$ cat config.mk
export PLATFORM = asap7
export DESIGN_NAME = data_mem_arbiter
export DESIGN_NICKNAME = d
export VERILOG_FILES = /design/src/rtl/mem_arb_pkg.sv /design/src/rtl/mem_bank_mapper.sv /design/src/rtl/data_mem_arbiter.sv
export SDC_FILE = /design/constraint.sdc
export NUM_CORES = 1
export LEC_CHECK = 0
export BUFFER_PORTS_ARGS = -buffer_cell BUFx2_ASAP7_75t_R
export CORE_MARGIN = 3
export CORE_UTILIZATION = 54
export CORNER = BC
export CTS_CLUSTER_DIAMETER = 5
export CTS_CLUSTER_SIZE = 10
export DETAILED_ROUTE_END_ITERATION = 6
export PLACE_DENSITY = 0.88
export REMOVE_ABC_BUFFERS = 1
export SLEW_MARGIN = 20
export SYNTH_ARGS = -nofsm -noshare
export SYNTH_HDL_FRONTEND = slang
export SYNTH_SLANG_ARGS = --single-unit
$ cat constraint.sdc
# times in ps, capacitances in fF
create_clock -name clk -period 320 [get_ports clk]
set_clock_uncertainty 20 [all_clocks]
set_input_delay 16 -clock clk [delete_from_list [all_inputs] [get_ports clk]]
set_output_delay 16 -clock clk [all_outputs]
set_load 0.5 [all_outputs]
$ cat src/rtl/mem_arb_pkg.sv
// Shared types for the data memory arbiter: FSM states, access sizes and
// the bank-select encoding of byte address bit 0.
package mem_arb_pkg;

  typedef enum logic {
    IDLE  = 1'b0,
    BURST = 1'b1
  } arb_state_t;

  typedef enum logic {
    SIZE_BYTE = 1'b0,
    SIZE_HALF = 1'b1
  } acc_size_t;

  localparam logic BANK_EVEN = 1'b0;
  localparam logic BANK_ODD  = 1'b1;

endpackage

$ cat src/rtl/mem_bank_mapper.sv
// Combinational splitter from one byte-addressed access onto the even/odd
// byte banks, including the merged read data.
module mem_bank_mapper
  import mem_arb_pkg::*;
#(
  parameter int ADDR_W  = 9,
  parameter int BANK_AW = 8
) (
  input  logic [ADDR_W-1:0]  addr,
  input  acc_size_t          size,
  input  logic               we,
  input  logic [15:0]        wdata,
  input  logic [7:0]         even_rdata,
  input  logic [7:0]         odd_rdata,
  output logic [BANK_AW-1:0] even_addr,
  output logic [BANK_AW-1:0] odd_addr,
  output logic               even_we,
  output logic               odd_we,
  output logic [7:0]         even_wdata,
  output logic [7:0]         odd_wdata,
  output logic [15:0]        rdata
);

  logic [BANK_AW-1:0] row;
  logic               lane;

  assign row  = addr[ADDR_W-1:1];
  assign lane = addr[0];

  always_comb begin
    even_addr  = row;
    odd_addr   = row;
    even_we    = 1'b0;
    odd_we     = 1'b0;
    even_wdata = wdata[7:0];
    odd_wdata  = wdata[7:0];
    rdata      = '0;
    if (size == SIZE_BYTE) begin
      if (lane == BANK_EVEN) begin
        even_we = we;
        rdata   = {8'h00, even_rdata};
      end else begin
        odd_we = we;
        rdata  = {8'h00, odd_rdata};
      end
    end else begin
      even_we = we;
      odd_we  = we;
      if (lane == BANK_ODD) begin
        // Misaligned halfword: high byte spills into the next even row, wrapping.
        even_addr  = row + 1'b1;
        even_wdata = wdata[15:8];
        rdata      = {even_rdata, odd_rdata};
      end else begin
        odd_wdata = wdata[15:8];
        rdata     = {odd_rdata, even_rdata};
      end
    end
  end

endmodule

$ cat src/rtl/data_mem_arbiter.sv
// Arbitrates the even/odd data banks between the core MEM stage and a burst
// DMA port: core priority when idle, alternation during bursts, starvation guard.
module data_mem_arbiter
  import mem_arb_pkg::*;
#(
  parameter int ADDR_W       = 9,
  parameter int BANK_AW      = 8,
  parameter int LEN_W        = 8,
  parameter int STARVE_LIMIT = 8
) (
  input  logic               clk,
  input  logic               reset,
  input  logic               core_req,
  input  logic               core_we,
  input  logic               core_byte,
  input  logic [ADDR_W-1:0]  core_addr,
  input  logic [15:0]        core_wdata,
  output logic [15:0]        core_rdata,
  output logic               core_stall,
  input  logic               dma_req,
  input  logic               dma_we,
  input  logic [ADDR_W-1:0]  dma_addr,
  input  logic [LEN_W-1:0]   dma_len,
  output logic               dma_ack,
  input  logic [15:0]        dma_wdata,
  output logic               dma_wready,
  output logic [15:0]        dma_rdata,
  output logic               dma_rvalid,
  output logic               dma_done,
  output logic [BANK_AW-1:0] even_addr,
  output logic [BANK_AW-1:0] odd_addr,
  output logic               even_we,
  output logic               odd_we,
  output logic [7:0]         even_wdata,
  output logic [7:0]         odd_wdata,
  input  logic [7:0]         even_rdata,
  input  logic [7:0]         odd_rdata
);

  localparam int CNT_W = $clog2(STARVE_LIMIT + 1);

  arb_state_t         state_reg, state_next;
  logic [CNT_W-1:0]   starve_cnt_reg, starve_cnt_next;
  logic               last_dma_reg, last_dma_next;
  logic [LEN_W-1:0]   remaining_reg, remaining_next;
  logic [ADDR_W-1:0]  cur_addr_reg, cur_addr_next;
  logic               burst_we_reg, burst_we_next;
  logic               core_served, beat, accept, done;

  always_ff @(posedge clk) begin
    if (reset) begin
      state_reg      <= IDLE;
      starve_cnt_reg <= '0;
      last_dma_reg   <= 1'b0;
      remaining_reg  <= '0;
      cur_addr_reg   <= '0;
      burst_we_reg   <= 1'b0;
    end else begin
      state_reg      <= state_next;
      starve_cnt_reg <= starve_cnt_next;
      last_dma_reg   <= last_dma_next;
      remaining_reg  <= remaining_next;
      cur_addr_reg   <= cur_addr_next;
      burst_we_reg   <= burst_we_next;
    end
  end

  always_comb begin
    state_next      = state_reg;
    starve_cnt_next = starve_cnt_reg;
    last_dma_next   = last_dma_reg;
    remaining_next  = remaining_reg;
    cur_addr_next   = cur_addr_reg;
    burst_we_next   = burst_we_reg;
    core_served     = 1'b0;
    beat            = 1'b0;
    accept          = 1'b0;
    done            = 1'b0;
    case (state_reg)
      IDLE: begin
        if (dma_req && (!core_req || starve_cnt_reg == CNT_W'(STARVE_LIMIT))) begin
          accept          = 1'b1;
          state_next      = BURST;
          cur_addr_next   = dma_addr;
          remaining_next  = (dma_len == '0) ? LEN_W'(1) : dma_len;
          burst_we_next   = dma_we;
          last_dma_next   = 1'b0;
          starve_cnt_next = '0;
        end else begin
          core_served     = core_req;
          starve_cnt_next = (dma_req && core_req) ? starve_cnt_reg + 1'b1 : '0;
        end
      end
      BURST: begin
        // Core may only cut in right after a DMA beat, so its stall is one cycle max.
        if (core_req && last_dma_reg) begin
          core_served   = 1'b1;
          last_dma_next = 1'b0;
        end else begin
          beat           = 1'b1;
          last_dma_next  = 1'b1;
          cur_addr_next  = cur_addr_reg + ADDR_W'(2);
          remaining_next = remaining_reg - 1'b1;
          if (remaining_reg == LEN_W'(1)) begin
            done       = 1'b1;
            state_next = IDLE;
          end
        end
      end
      default: state_next = IDLE;
    endcase
  end

  logic [ADDR_W-1:0]  map_addr;
  acc_size_t          map_size;
  logic               map_we;
  logic [15:0]        map_wdata, map_rdata;
  logic [BANK_AW-1:0] map_even_addr, map_odd_addr;
  logic               map_even_we, map_odd_we;
  logic [7:0]         map_even_wdata, map_odd_wdata;
  logic               live;

  assign live      = ~reset;
  assign map_addr  = beat ? cur_addr_reg : core_addr;
  assign map_size  = (beat || !core_byte) ? SIZE_HALF : SIZE_BYTE;
  assign map_we    = (beat & burst_we_reg) | (core_served & core_we);
  assign map_wdata = beat ? dma_wdata : core_wdata;

  mem_bank_mapper #(
    .ADDR_W  (ADDR_W),
    .BANK_AW (BANK_AW)
  ) u_mapper (
    .addr       (map_addr),
    .size       (map_size),
    .we         (map_we),
    .wdata      (map_wdata),
    .even_rdata (even_rdata),
    .odd_rdata  (odd_rdata),
    .even_addr  (map_even_addr),
    .odd_addr   (map_odd_addr),
    .even_we    (map_even_we),
    .odd_we     (map_odd_we),
    .even_wdata (map_even_wdata),
    .odd_wdata  (map_odd_wdata),
    .rdata      (map_rdata)
  );

  // Every output is forced quiet while reset is high, including bank writes.
  assign core_rdata = (live && core_served) ? map_rdata : '0;
  assign core_stall = live & core_req & ~core_served;
  assign dma_ack    = live & accept;
  assign dma_wready = live & beat & burst_we_reg;
  assign dma_rvalid = live & beat & ~burst_we_reg;
  assign dma_rdata  = (live && beat && !burst_we_reg) ? map_rdata : '0;
  assign dma_done   = live & done;
  assign even_addr  = live ? map_even_addr : '0;
  assign odd_addr   = live ? map_odd_addr : '0;
  assign even_we    = live & map_even_we;
  assign odd_we     = live & map_odd_we;
  assign even_wdata = live ? map_even_wdata : '0;
  assign odd_wdata  = live ? map_odd_wdata : '0;

endmodule

$ cat asap7_excerpts/config.mk
# Some lines of asap7/config.mk
# The design's config.mk overrides what is set with ?=.
export DONT_USE_CELLS          = *x1p*_ASAP7* *xp*_ASAP7*
export DONT_USE_CELLS          += SDF* ICG*
export IO_PLACER_H             ?= M4
export IO_PLACER_V             ?= M5
export PLACE_DENSITY ?= 0.60
export MIN_ROUTING_LAYER       ?= M2
export MIN_CLK_ROUTING_LAYER   ?= M4
export MAX_ROUTING_LAYER       ?= M7
$ cat asap7_excerpts/tech.lef
# Some lines of asap7/lef/asap7_tech_1x_201209.lef
LAYER M1
  TYPE ROUTING ;
  DIRECTION VERTICAL ;
  PITCH 0.036 ;
  WIDTH 0.018 ;
END M1
LAYER M2
  TYPE ROUTING ;
  DIRECTION HORIZONTAL ;
  WIDTH 0.018 ;
  PITCH 0.045 0.036 ;
END M2
LAYER M3
  TYPE ROUTING ;
  DIRECTION VERTICAL ;
  PITCH 0.036 ;
  WIDTH 0.018 ;
END M3
LAYER M4
  TYPE ROUTING ;
  DIRECTION HORIZONTAL ;
  PITCH 0.048 ;
  WIDTH 0.024 ;
END M4
LAYER M5
  TYPE ROUTING ;
  DIRECTION VERTICAL ;
  PITCH 0.048 ;
  WIDTH 0.024 ;
END M5
LAYER M6
  TYPE ROUTING ;
  DIRECTION HORIZONTAL ;
  PITCH 0.064 ;
  WIDTH 0.032 ;
END M6
LAYER M7
  TYPE ROUTING ;
  DIRECTION VERTICAL ;
  PITCH 0.064 ;
  WIDTH 0.032 ;
  TYPE ROUTING ;
  DIRECTION VERTICAL ;
END M7
# Some lines of asap7/lef/asap7sc7p5t_28_R_1x_220121a.lef
SITE asap7sc7p5t
  CLASS CORE ;
  SIZE 0.054 BY 0.270 ;
END asap7sc7p5t
$ cat asap7_excerpts/setRC.tcl
# Some lines of asap7/setRC.tcl
# Resistance in kohm and capacitance in fF, per um of wire. Final timing uses extracted values instead.
set_layer_rc -layer M2 -resistance 4.62311E-02 -capacitance 1.84542E-01
set_layer_rc -layer M3 -resistance 3.63251E-02 -capacitance 1.53955E-01
set_layer_rc -layer M4 -resistance 2.03083E-02 -capacitance 1.89434E-01
set_layer_rc -layer M5 -resistance 1.93005E-02 -capacitance 1.71593E-01
set_layer_rc -layer M6 -resistance 1.18619E-02 -capacitance 1.76146E-01
set_layer_rc -layer M7 -resistance 1.25311E-02 -capacitance 1.47030E-01
set_wire_rc -signal -resistance 3.23151E-02 -capacitance 1.73323E-01
set_wire_rc -clock -resistance 5.13971E-02 -capacitance 1.44549E-01
$ cat asap7_excerpts/cells.lib
/* An excerpt, not the whole library; the values are those that the flow read. It holds, for a
   selection of cell families, the type with the most total area after synthesis. Some cells of the
   worst setup path after synthesis are included. Some of that path's arcs have their delay table,
   in full. The other tables are samples, cut to their first index points. Units and nominal
   conditions, the same in each file, are given once. Everything else is left out. */
/* asap7/lib/NLDM/asap7sc7p5t_AO_RVT_FF_nldm_211120.lib.gz */
library (asap7sc7p5t_AO_RVT_FF_nldm_211120) {
  delay_model : table_lookup;
  capacitive_load_unit (1,ff);
  leakage_power_unit : "1pW";
  time_unit : "1ps";
  voltage_unit : "1V";
  input_threshold_pct_fall : 50;
  input_threshold_pct_rise : 50;
  nom_temperature : 0;
  nom_voltage : 0.77;
  output_threshold_pct_fall : 50;
  output_threshold_pct_rise : 50;
  slew_lower_threshold_pct_fall : 10;
  slew_lower_threshold_pct_rise : 10;
  slew_upper_threshold_pct_fall : 90;
  slew_upper_threshold_pct_rise : 90;
  operating_conditions (PVT_0P77V_0C) {
    process : 1;
    temperature : 0;
    voltage : 0.77;
  }
  lu_table_template (delay_template_7x7_x1) {
    variable_1 : input_net_transition;
    variable_2 : total_output_net_capacitance;
  }
  cell (AO21x1_ASAP7_75t_R) {
    area : 0.08748;
    leakage_power () {
      value : 82.0151;
    }
    pin (Y) {
      direction : output;
      function : "(A1 * A2) + (B)";
      max_capacitance : 46.08;
    }
    pin (A1) {
      direction : input;
      capacitance : 0.620008;
      rise_capacitance : 0.620008;
      fall_capacitance : 0.611597;
    }
    pin (A2) {
      direction : input;
      capacitance : 0.634173;
      rise_capacitance : 0.634173;
      fall_capacitance : 0.634001;
    }
    pin (B) {
      direction : input;
      capacitance : 0.634463;
      rise_capacitance : 0.626818;
      fall_capacitance : 0.634463;
    }
  }
  cell (AO21x2_ASAP7_75t_R) {
    area : 0.10206;
    pin (Y) {
      direction : output;
      function : "(A1 * A2) + (B)";
      max_capacitance : 92.16;
      timing () {
        related_pin : "A1";
        timing_sense : positive_unate;
        timing_type : combinational;
        cell_rise (delay_template_7x7_x1) {
          index_1 ("5, 10, 20, 40, 80, 160, 320");
          index_2 ("1.44, 2.88, 5.76, 11.52, 23.04, 46.08, 92.16");
          values ( \
            "14.9808, 17.5119, 21.8727, 29.8052, 45.1479, 75.5771, 136.328", \
            "15.9073, 18.4379, 22.793, 30.7305, 46.0625, 76.4934, 137.245", \
            "17.6515, 20.1772, 24.5338, 32.458, 47.7854, 78.2067, 138.956", \
            "20.2086, 22.7785, 27.224, 35.2069, 50.5635, 81.0059, 141.766", \
            "23.8018, 26.4612, 30.9551, 39.0267, 54.4841, 84.9981, 145.758", \
            "28.2455, 31.0709, 35.7099, 43.8308, 59.278, 89.8334, 150.659", \
            "32.6855, 35.8498, 40.8826, 49.2906, 64.9376, 95.4931, 156.287" \
          );
        }
      }
    }
    pin (A1) {
      direction : input;
      capacitance : 0.619635;
      rise_capacitance : 0.619635;
      fall_capacitance : 0.612907;
    }
    pin (A2) {
      direction : input;
      capacitance : 0.635558;
      rise_capacitance : 0.635482;
      fall_capacitance : 0.635558;
    }
    pin (B) {
      direction : input;
      capacitance : 0.635811;
      rise_capacitance : 0.628616;
      fall_capacitance : 0.635811;
    }
  }
}
/* asap7/lib/NLDM/asap7sc7p5t_INVBUF_RVT_FF_nldm_220122.lib.gz */
library (asap7sc7p5t_INVBUF_RVT_FF_nldm_211120) {
  lu_table_template (delay_template_7x7_x1) {
    variable_1 : input_net_transition;
    variable_2 : total_output_net_capacitance;
  }
  cell (BUFx12f_ASAP7_75t_R) {
    area : 0.26244;
    pin (Y) {
      direction : output;
      function : "A";
      max_capacitance : 368.64;
      timing () {
        related_pin : "A";
        timing_sense : positive_unate;
        timing_type : combinational;
        cell_rise (delay_template_7x7_x1) {
          index_1 ("5, 10, 20, 40, 80, 160, 320");
          index_2 ("5.76, 11.52, 23.04, 46.08, 92.16, 184.32, 368.64");
          values ( \
            "11.7695, 13.6289, 16.8438, 22.693, 33.9706, 56.3319, 100.961", \
            "13.2901, 15.1454, 18.3575, 24.2125, 35.4957, 57.8589, 102.44", \
            "15.7783, 17.655, 20.8807, 26.7487, 38.0435, 60.4112, 105.031", \
            "19.1883, 21.0962, 24.3763, 30.2871, 41.639, 64.019, 108.627", \
            "23.5832, 25.5927, 28.9187, 34.8112, 46.1412, 68.6625, 113.301", \
            "29.0419, 31.2327, 34.75, 40.7354, 52.1633, 74.497, 118.995", \
            "35.1259, 37.5945, 41.4923, 47.8605, 59.261, 81.5759, 126.105" \
          );
        }
      }
    }
    pin (A) {
      direction : input;
      capacitance : 2.60175;
      rise_capacitance : 2.60175;
      fall_capacitance : 2.59691;
    }
  }
}
/* asap7/lib/NLDM/asap7sc7p5t_OA_RVT_FF_nldm_211120.lib.gz */
library (asap7sc7p5t_OA_RVT_FF_nldm_211120) {
  cell (OA211x2_ASAP7_75t_R) {
    area : 0.11664;
    leakage_power () {
      value : 109.87;
    }
    pin (Y) {
      direction : output;
      function : "(A1 * B * C) + (A2 * B * C)";
      max_capacitance : 92.16;
    }
    pin (A1) {
      direction : input;
      capacitance : 0.541166;
      rise_capacitance : 0.536639;
      fall_capacitance : 0.541166;
    }
    pin (A2) {
      direction : input;
      capacitance : 0.570419;
      rise_capacitance : 0.570067;
      fall_capacitance : 0.570419;
    }
    pin (B) {
      direction : input;
      capacitance : 0.437017;
      rise_capacitance : 0.437017;
      fall_capacitance : 0.430291;
    }
    pin (C) {
      direction : input;
      capacitance : 0.447261;
      rise_capacitance : 0.447261;
      fall_capacitance : 0.439142;
    }
  }
}
/* asap7/lib/NLDM/asap7sc7p5t_SIMPLE_RVT_FF_nldm_211120.lib.gz */
library (asap7sc7p5t_SIMPLE_RVT_FF_nldm_250407) {
  lu_table_template (delay_template_7x7) {
    variable_1 : input_net_transition;
    variable_2 : total_output_net_capacitance;
  }
  cell (AND2x2_ASAP7_75t_R) {
    area : 0.08748;
    cell_leakage_power : 91.3895;
    leakage_power () {
      value : 91.3895;
    }
    pin (Y) {
      direction : output;
      function : "(A * B)";
      max_capacitance : 92.16;
    }
    pin (A) {
      direction : input;
      capacitance : 0.565527;
      rise_capacitance : 0.565527;
      fall_capacitance : 0.554236;
    }
    pin (B) {
      direction : input;
      capacitance : 0.577011;
      rise_capacitance : 0.576139;
      fall_capacitance : 0.577011;
    }
  }
  cell (AND4x2_ASAP7_75t_R) {
    area : 0.11664;
    pin (Y) {
      direction : output;
      function : "(A * B * C * D)";
      max_capacitance : 92.16;
      timing () {
        related_pin : "B";
        timing_sense : positive_unate;
        timing_type : combinational;
        cell_rise (delay_template_7x7) {
          index_1 ("5, 10, 20, 40, 80, 160, 320");
          index_2 ("1.44, 2.88, 5.76, 11.52, 23.04, 46.08, 92.16");
          values ( \
            "25.0869, 28.3533, 33.6849, 42.6622, 58.7168, 89.4469, 150.343", \
            "26.0284, 29.3006, 34.6245, 43.6034, 59.6647, 90.3998, 151.292", \
            "28.0405, 31.3066, 36.6259, 45.605, 61.6656, 92.4086, 153.307", \
            "31.7898, 35.1173, 40.4947, 49.5146, 65.6185, 96.3557, 157.226", \
            "37.4246, 40.7826, 46.2263, 55.3756, 71.7192, 102.561, 163.428", \
            "45.8357, 49.3269, 54.8835, 64.0628, 80.3542, 111.429, 172.51", \
            "57.8999, 61.711, 67.5984, 77.0484, 93.4662, 124.503, 185.355" \
          );
        }
      }
    }
    pin (A) {
      direction : input;
      capacitance : 0.656848;
      rise_capacitance : 0.655768;
      fall_capacitance : 0.656848;
    }
    pin (B) {
      direction : input;
      capacitance : 0.613642;
      rise_capacitance : 0.613642;
      fall_capacitance : 0.602716;
    }
    pin (C) {
      direction : input;
      capacitance : 0.611367;
      rise_capacitance : 0.611367;
      fall_capacitance : 0.600087;
    }
    pin (D) {
      direction : input;
      capacitance : 0.629098;
      rise_capacitance : 0.629098;
      fall_capacitance : 0.616871;
    }
  }
}
/* asap7/lib/NLDM/asap7sc7p5t_SEQ_RVT_FF_nldm_220123.lib */
library (asap7sc7p5t_SEQ_RVT_FF_nldm_220123) {
  power_lut_template (passive_power_template_7x1) {
    variable_1 : input_transition_time;
  }
  cell (DFFHQNx1_ASAP7_75t_R) {
    area : 0.2916;
    leakage_power () {
      value : 150.698;
    }
    pin (QN) {
      direction : output;
      function : "IQN";
      max_capacitance : 46.08;
    }
    pin (CLK) {
      direction : input;
      capacitance : 0.52201;
      rise_capacitance : 0.517449;
      fall_capacitance : 0.52201;
      internal_power () {
        when : "(!D * !QN)";
        fall_power (passive_power_template_7x1) {
          index_1 ("5, 10, 20");
          values ( \
            "0.729938, 0.724046, 0.718802" \
          );
        }
      }
    }
    pin (D) {
      direction : input;
      capacitance : 0.62135;
      rise_capacitance : 0.62135;
      fall_capacitance : 0.619256;
    }
    ff (IQN,IQNN) {
      clocked_on : "CLK";
      next_state : "!D";
    }
  }
}
# ---- Use of the excerpt's cells after synthesis
# lib_cell count total_area_um2
set synth_cell_usage {}
lappend synth_cell_usage {DFFHQNx1 24 6.998}
lappend synth_cell_usage {OA211x2 51 5.949}
lappend synth_cell_usage {AND2x2 55 4.811}
lappend synth_cell_usage {AO21x1 52 4.549}
lappend synth_cell_usage {AO21x2 3 0.306}
lappend synth_cell_usage {BUFx12f 1 0.262}
lappend synth_cell_usage {AND4x2 1 0.117}
lappend synth_cell_usage {{types not in the excerpt (32)} 215 21.316}
lappend synth_cell_usage {{all cells} 402 44.309}

# ---- Cell delays on the worst setup path before layout
# OpenSTA, ideal clock, no wires.
dict set report synth_path_start {
  kind {reg-to-output}
  launch_clk_at_ps 0.0
}
# lib_cell pins edge_in_out in_slew_ps fanout load_fF arc_delay_ps out_arrival_ps
set synth_arcs {}
lappend synth_arcs {DFFHQNx1 {CLK to QN} {rise to fall} 0.0 1 1.33 33.7 33.7}
lappend synth_arcs {BUFx6f {A to Y} {fall to fall} 16.7 10 8.21 18.2 51.9}
lappend synth_arcs {INVx5 {A to Y} {fall to rise} 10.6 5 4.11 6.9 58.8}
lappend synth_arcs {AO21x2 {A1 to Y} {rise to rise} 8.1 2 2.48 17.4 76.2}
lappend synth_arcs {BUFx6f {A to Y} {rise to rise} 11.6 10 8.94 16.5 92.7}
lappend synth_arcs {BUFx12f {A to Y} {rise to rise} 12.4 10 7.33 14.4 107.1}
lappend synth_arcs {AND4x2 {B to Y} {rise to rise} 8.0 8 5.42 33.6 140.7}
lappend synth_arcs {AO21x1 {A2 to Y} {rise to rise} 24.2 2 1.20 18.1 158.7}
lappend synth_arcs {OA21x2 {B to Y} {rise to rise} 10.9 1 0.50 15.6 174.4}
dict set report synth_path_end {
  t_arrival_ps 174.4
  required_ps 284.0
  setup_slack_ps 109.6
}

==> results.toml <==
[cts]
clock_path_buffers = 2
cts_resized = 0
clk_latency_ps = 39
cts_sinks = 24
cts_root_buffer = "BUFx2"
cts_tree = "built"
path_clk_slew_ps = 31
cts_buffers = 3
htreeDepth = 1

[die]
start_util_pct = 56.87
die_w_um = 15.06
die_h_um = 15.06
dieArea_um2 = 226.7
io_pins = 152
coreArea_um2 = 77.92
placementRows = 32

[drt]
via_per_inst = 7.497
wirelength_um = 1563
vias = 4693
route.detailed.drc = 0
antenna_left = 0
drt_iter0_drc = 144
post_drt_wl_per_cell_um = 2.497
drtPass1Iterations = 4

[power]
p_total_w = 0.0004231
total_leakage_power_nw = 36.86
pwr_density_cell_nw_per_um2 = 7387
ir_drop_mv = 2.644

[final_layout]
final_cell_mix = "187 x BUFx2, 55 x AND2x2, 52 x AO21x1, 51 x OA211x2, 24 x DFFHQNx1"
regArea_um2 = 6.998
antenna_cells = 0
mostFrequentLayoutCell = "BUFx2"
largest_reg_flops = 9
drive_gt1_share_pct = 63.70
multi_input_area_um2 = 33.10
area_growth_pct = 29.25
fin_cells = 626
nets = 644
num-fill-cells = 438

[worst_setup_path]
cp_slowest_stage_delay_ps = 53
ff2ff_setup_slack_ps = 60
critPathBufInv = 2
worstReg2RegStart = "last_dma_reg"
crit_type = "reg2out"
worst-path-stages = 6
cp-start-kind = "register"
r2r_end = "remaining_reg[3]"
cpMaxStageDelayCell = "OA21x2"
crit_chain = "BUFx3, OA21x2, OR2x2, NAND2x1, OA211x2, BUFx2"
worstPathArrival_ps = 274
required_ps = 284
endpoint_kind = "output port"
critical-path-top-delay-family = "compound AO/OA/AOI/OAI gates"
path_max_fanout = 31
r2r_cells = 5

[yosys]
yosysSeqAreaShare_pct = 15.79
synth_comb_area_leader = "compound AO/OA/AOI/OAI gates"
ys_types = 39
syn_avg_cell_area_um2 = 0.1102
ys_ff_latch = 24
ys_warn_count = 1
synth-xor-area-share_pct = 1.448
synth-simple-area-share_pct = 30.04
syn_inst = 402
synthFlopType = "DFFHQNx1"
synthAdderAreaFrac_pct = 0
async_flop_share_pct = 0
syn_area_um2 = 44.31
synth_compound_area_share_pct = 43.21

[worst_hold_path]
min_from = "dma_addr[0]"
min_to = "cur_addr_reg[0]"
holdCritPathClass = "in2reg"
whs_path_depth = 4

[sta]
drv_slew = 0
min_period_ps = 310.0
tightest_slew_ps = 85.34
finalCritPeriodShare_pct = 96.87
setup_viol = 0
setup_tns_ps = 0
layout_setup_ws_ps = 10.00
hold_viol_final = 0
relSlewSlack_pct = 73.33
max_freq_ghz = 3.226
rsz0062_at_grt = "no"

[global_route]
gr-usage-all-layers_pct = 7.728
grt_overflow = 0
grt_max_degree = 43
grt_pass1_vias = 4141
grt_pass1_wl_um = 2292

[placement]
dp.cells = 589
io_buffers = 151
post-place-ws_ps = 56.72
globalplace.congestion = 0.5632
hpwlAfterDp_um = 1277

[status]
status = "finished, final reports clean"

[job]
max_cap_violations = 0
kinds of logic after synthesis:
group,count (synthesis)
AO/OA/AOI/OAI,172
XOR/XNOR,4
buffers and inverters,57
flip-flops,24
AND/OR/NAND/NOR,145
how the worst max path moves through the flow:
| stage | start | slack [ps] | end |
|---|---|---|---|
| floorplan | state_reg | -14 | remaining_reg[3] |
| global placement | last_dma_reg | 61 | odd_wdata[1] |
| detailed placement | last_dma_reg | 57 | odd_wdata[4] |
| CTS | last_dma_reg | 13 | odd_wdata[4] |
| global route | last_dma_reg | 2 | odd_wdata[4] |
| finish | last_dma_reg | 10 | odd_wdata[4] |
area by class of cell:
type | instances | area share [%]
well taps | 64 | 3.259
flip-flops and latches | 24 | 12.22
clock buffers | 3 | 0.3819
repair buffers | 189 | 24.19
clock inverters | 1 | 0.1273
inverters | 24 | 2.037
multi-input cells | 321 | 57.79
where the power goes:
| group | internal, W | total [W] | switching [W] | leakage (nW) |
|---|---|---|---|---|
| Sequential | 0.000125 | 0.000137 | 0.0000122 | 3.91 |
| Combinational | 0.000130 | 0.000233 | 0.000104 | 32.8 |
| Clock | 0.0000147 | 0.0000531 | 0.0000383 | 0.179 |
through the flow:
| step | utilization (%) | cell area, µm² | hold slack [ps] |
|---|---|---|---|
| floorplan | - | 41.26 | -9.266 |
| global placement | 70.04 | 54.57 | 18.71 |
| detailed placement | 70.04 | 54.57 | 19.11 |
| CTS | 73.41 | 57.20 | 0.06067 |
| global route | 73.50 | 57.27 | 1.944 |
| finish | 73.50 | 57.27 | 2.013 |
Yosys cell counts (all sizes together), types with 3 or more instances:
cell,instances,share of area [%]
NAND2,18,3.6
AND3,17,3.4
OA21,21,4.8
OR4,3,0.69
BUF,33,6.9
AO22,3,0.89
OA211,51,13
OR3,7,1.4
NOR2,12,2.4
OAI21,7,1.8
INV,24,2.6
AO32,11,2.9
AO211,3,1.6
OR2,17,3.4
AOI21,12,3.2
AND5,3,0.79
AOI211,4,1.6
AO21,55,11
DFFHQN,24,16
XOR2,4,1.4
AND4,6,1.4
AND2,58,12
tightest hold or removal path, cell delays in order:
cell and delay [ps]:
BUFx2 11, BUFx2 12, BUFx2 12, OA211x2 21
timing repair:
item	in CTS	in global routing
setup buffers	0	0
hold endpoints to repair	19	1
hold buffers	32	1
metal layers:
| layer | wire length (µm) | track usage (%) |
|---|---|---|
| M2 | 514 | 16.06 |
| M3 | 651 | 13.89 |
| M4 | 257 | 4.173 |
| M5 | 140 | 3.800 |
| M6 | 0 | 0 |
| M7 | 0 | 0 |
No activity file was read; power rests on OpenSTA's default activity.
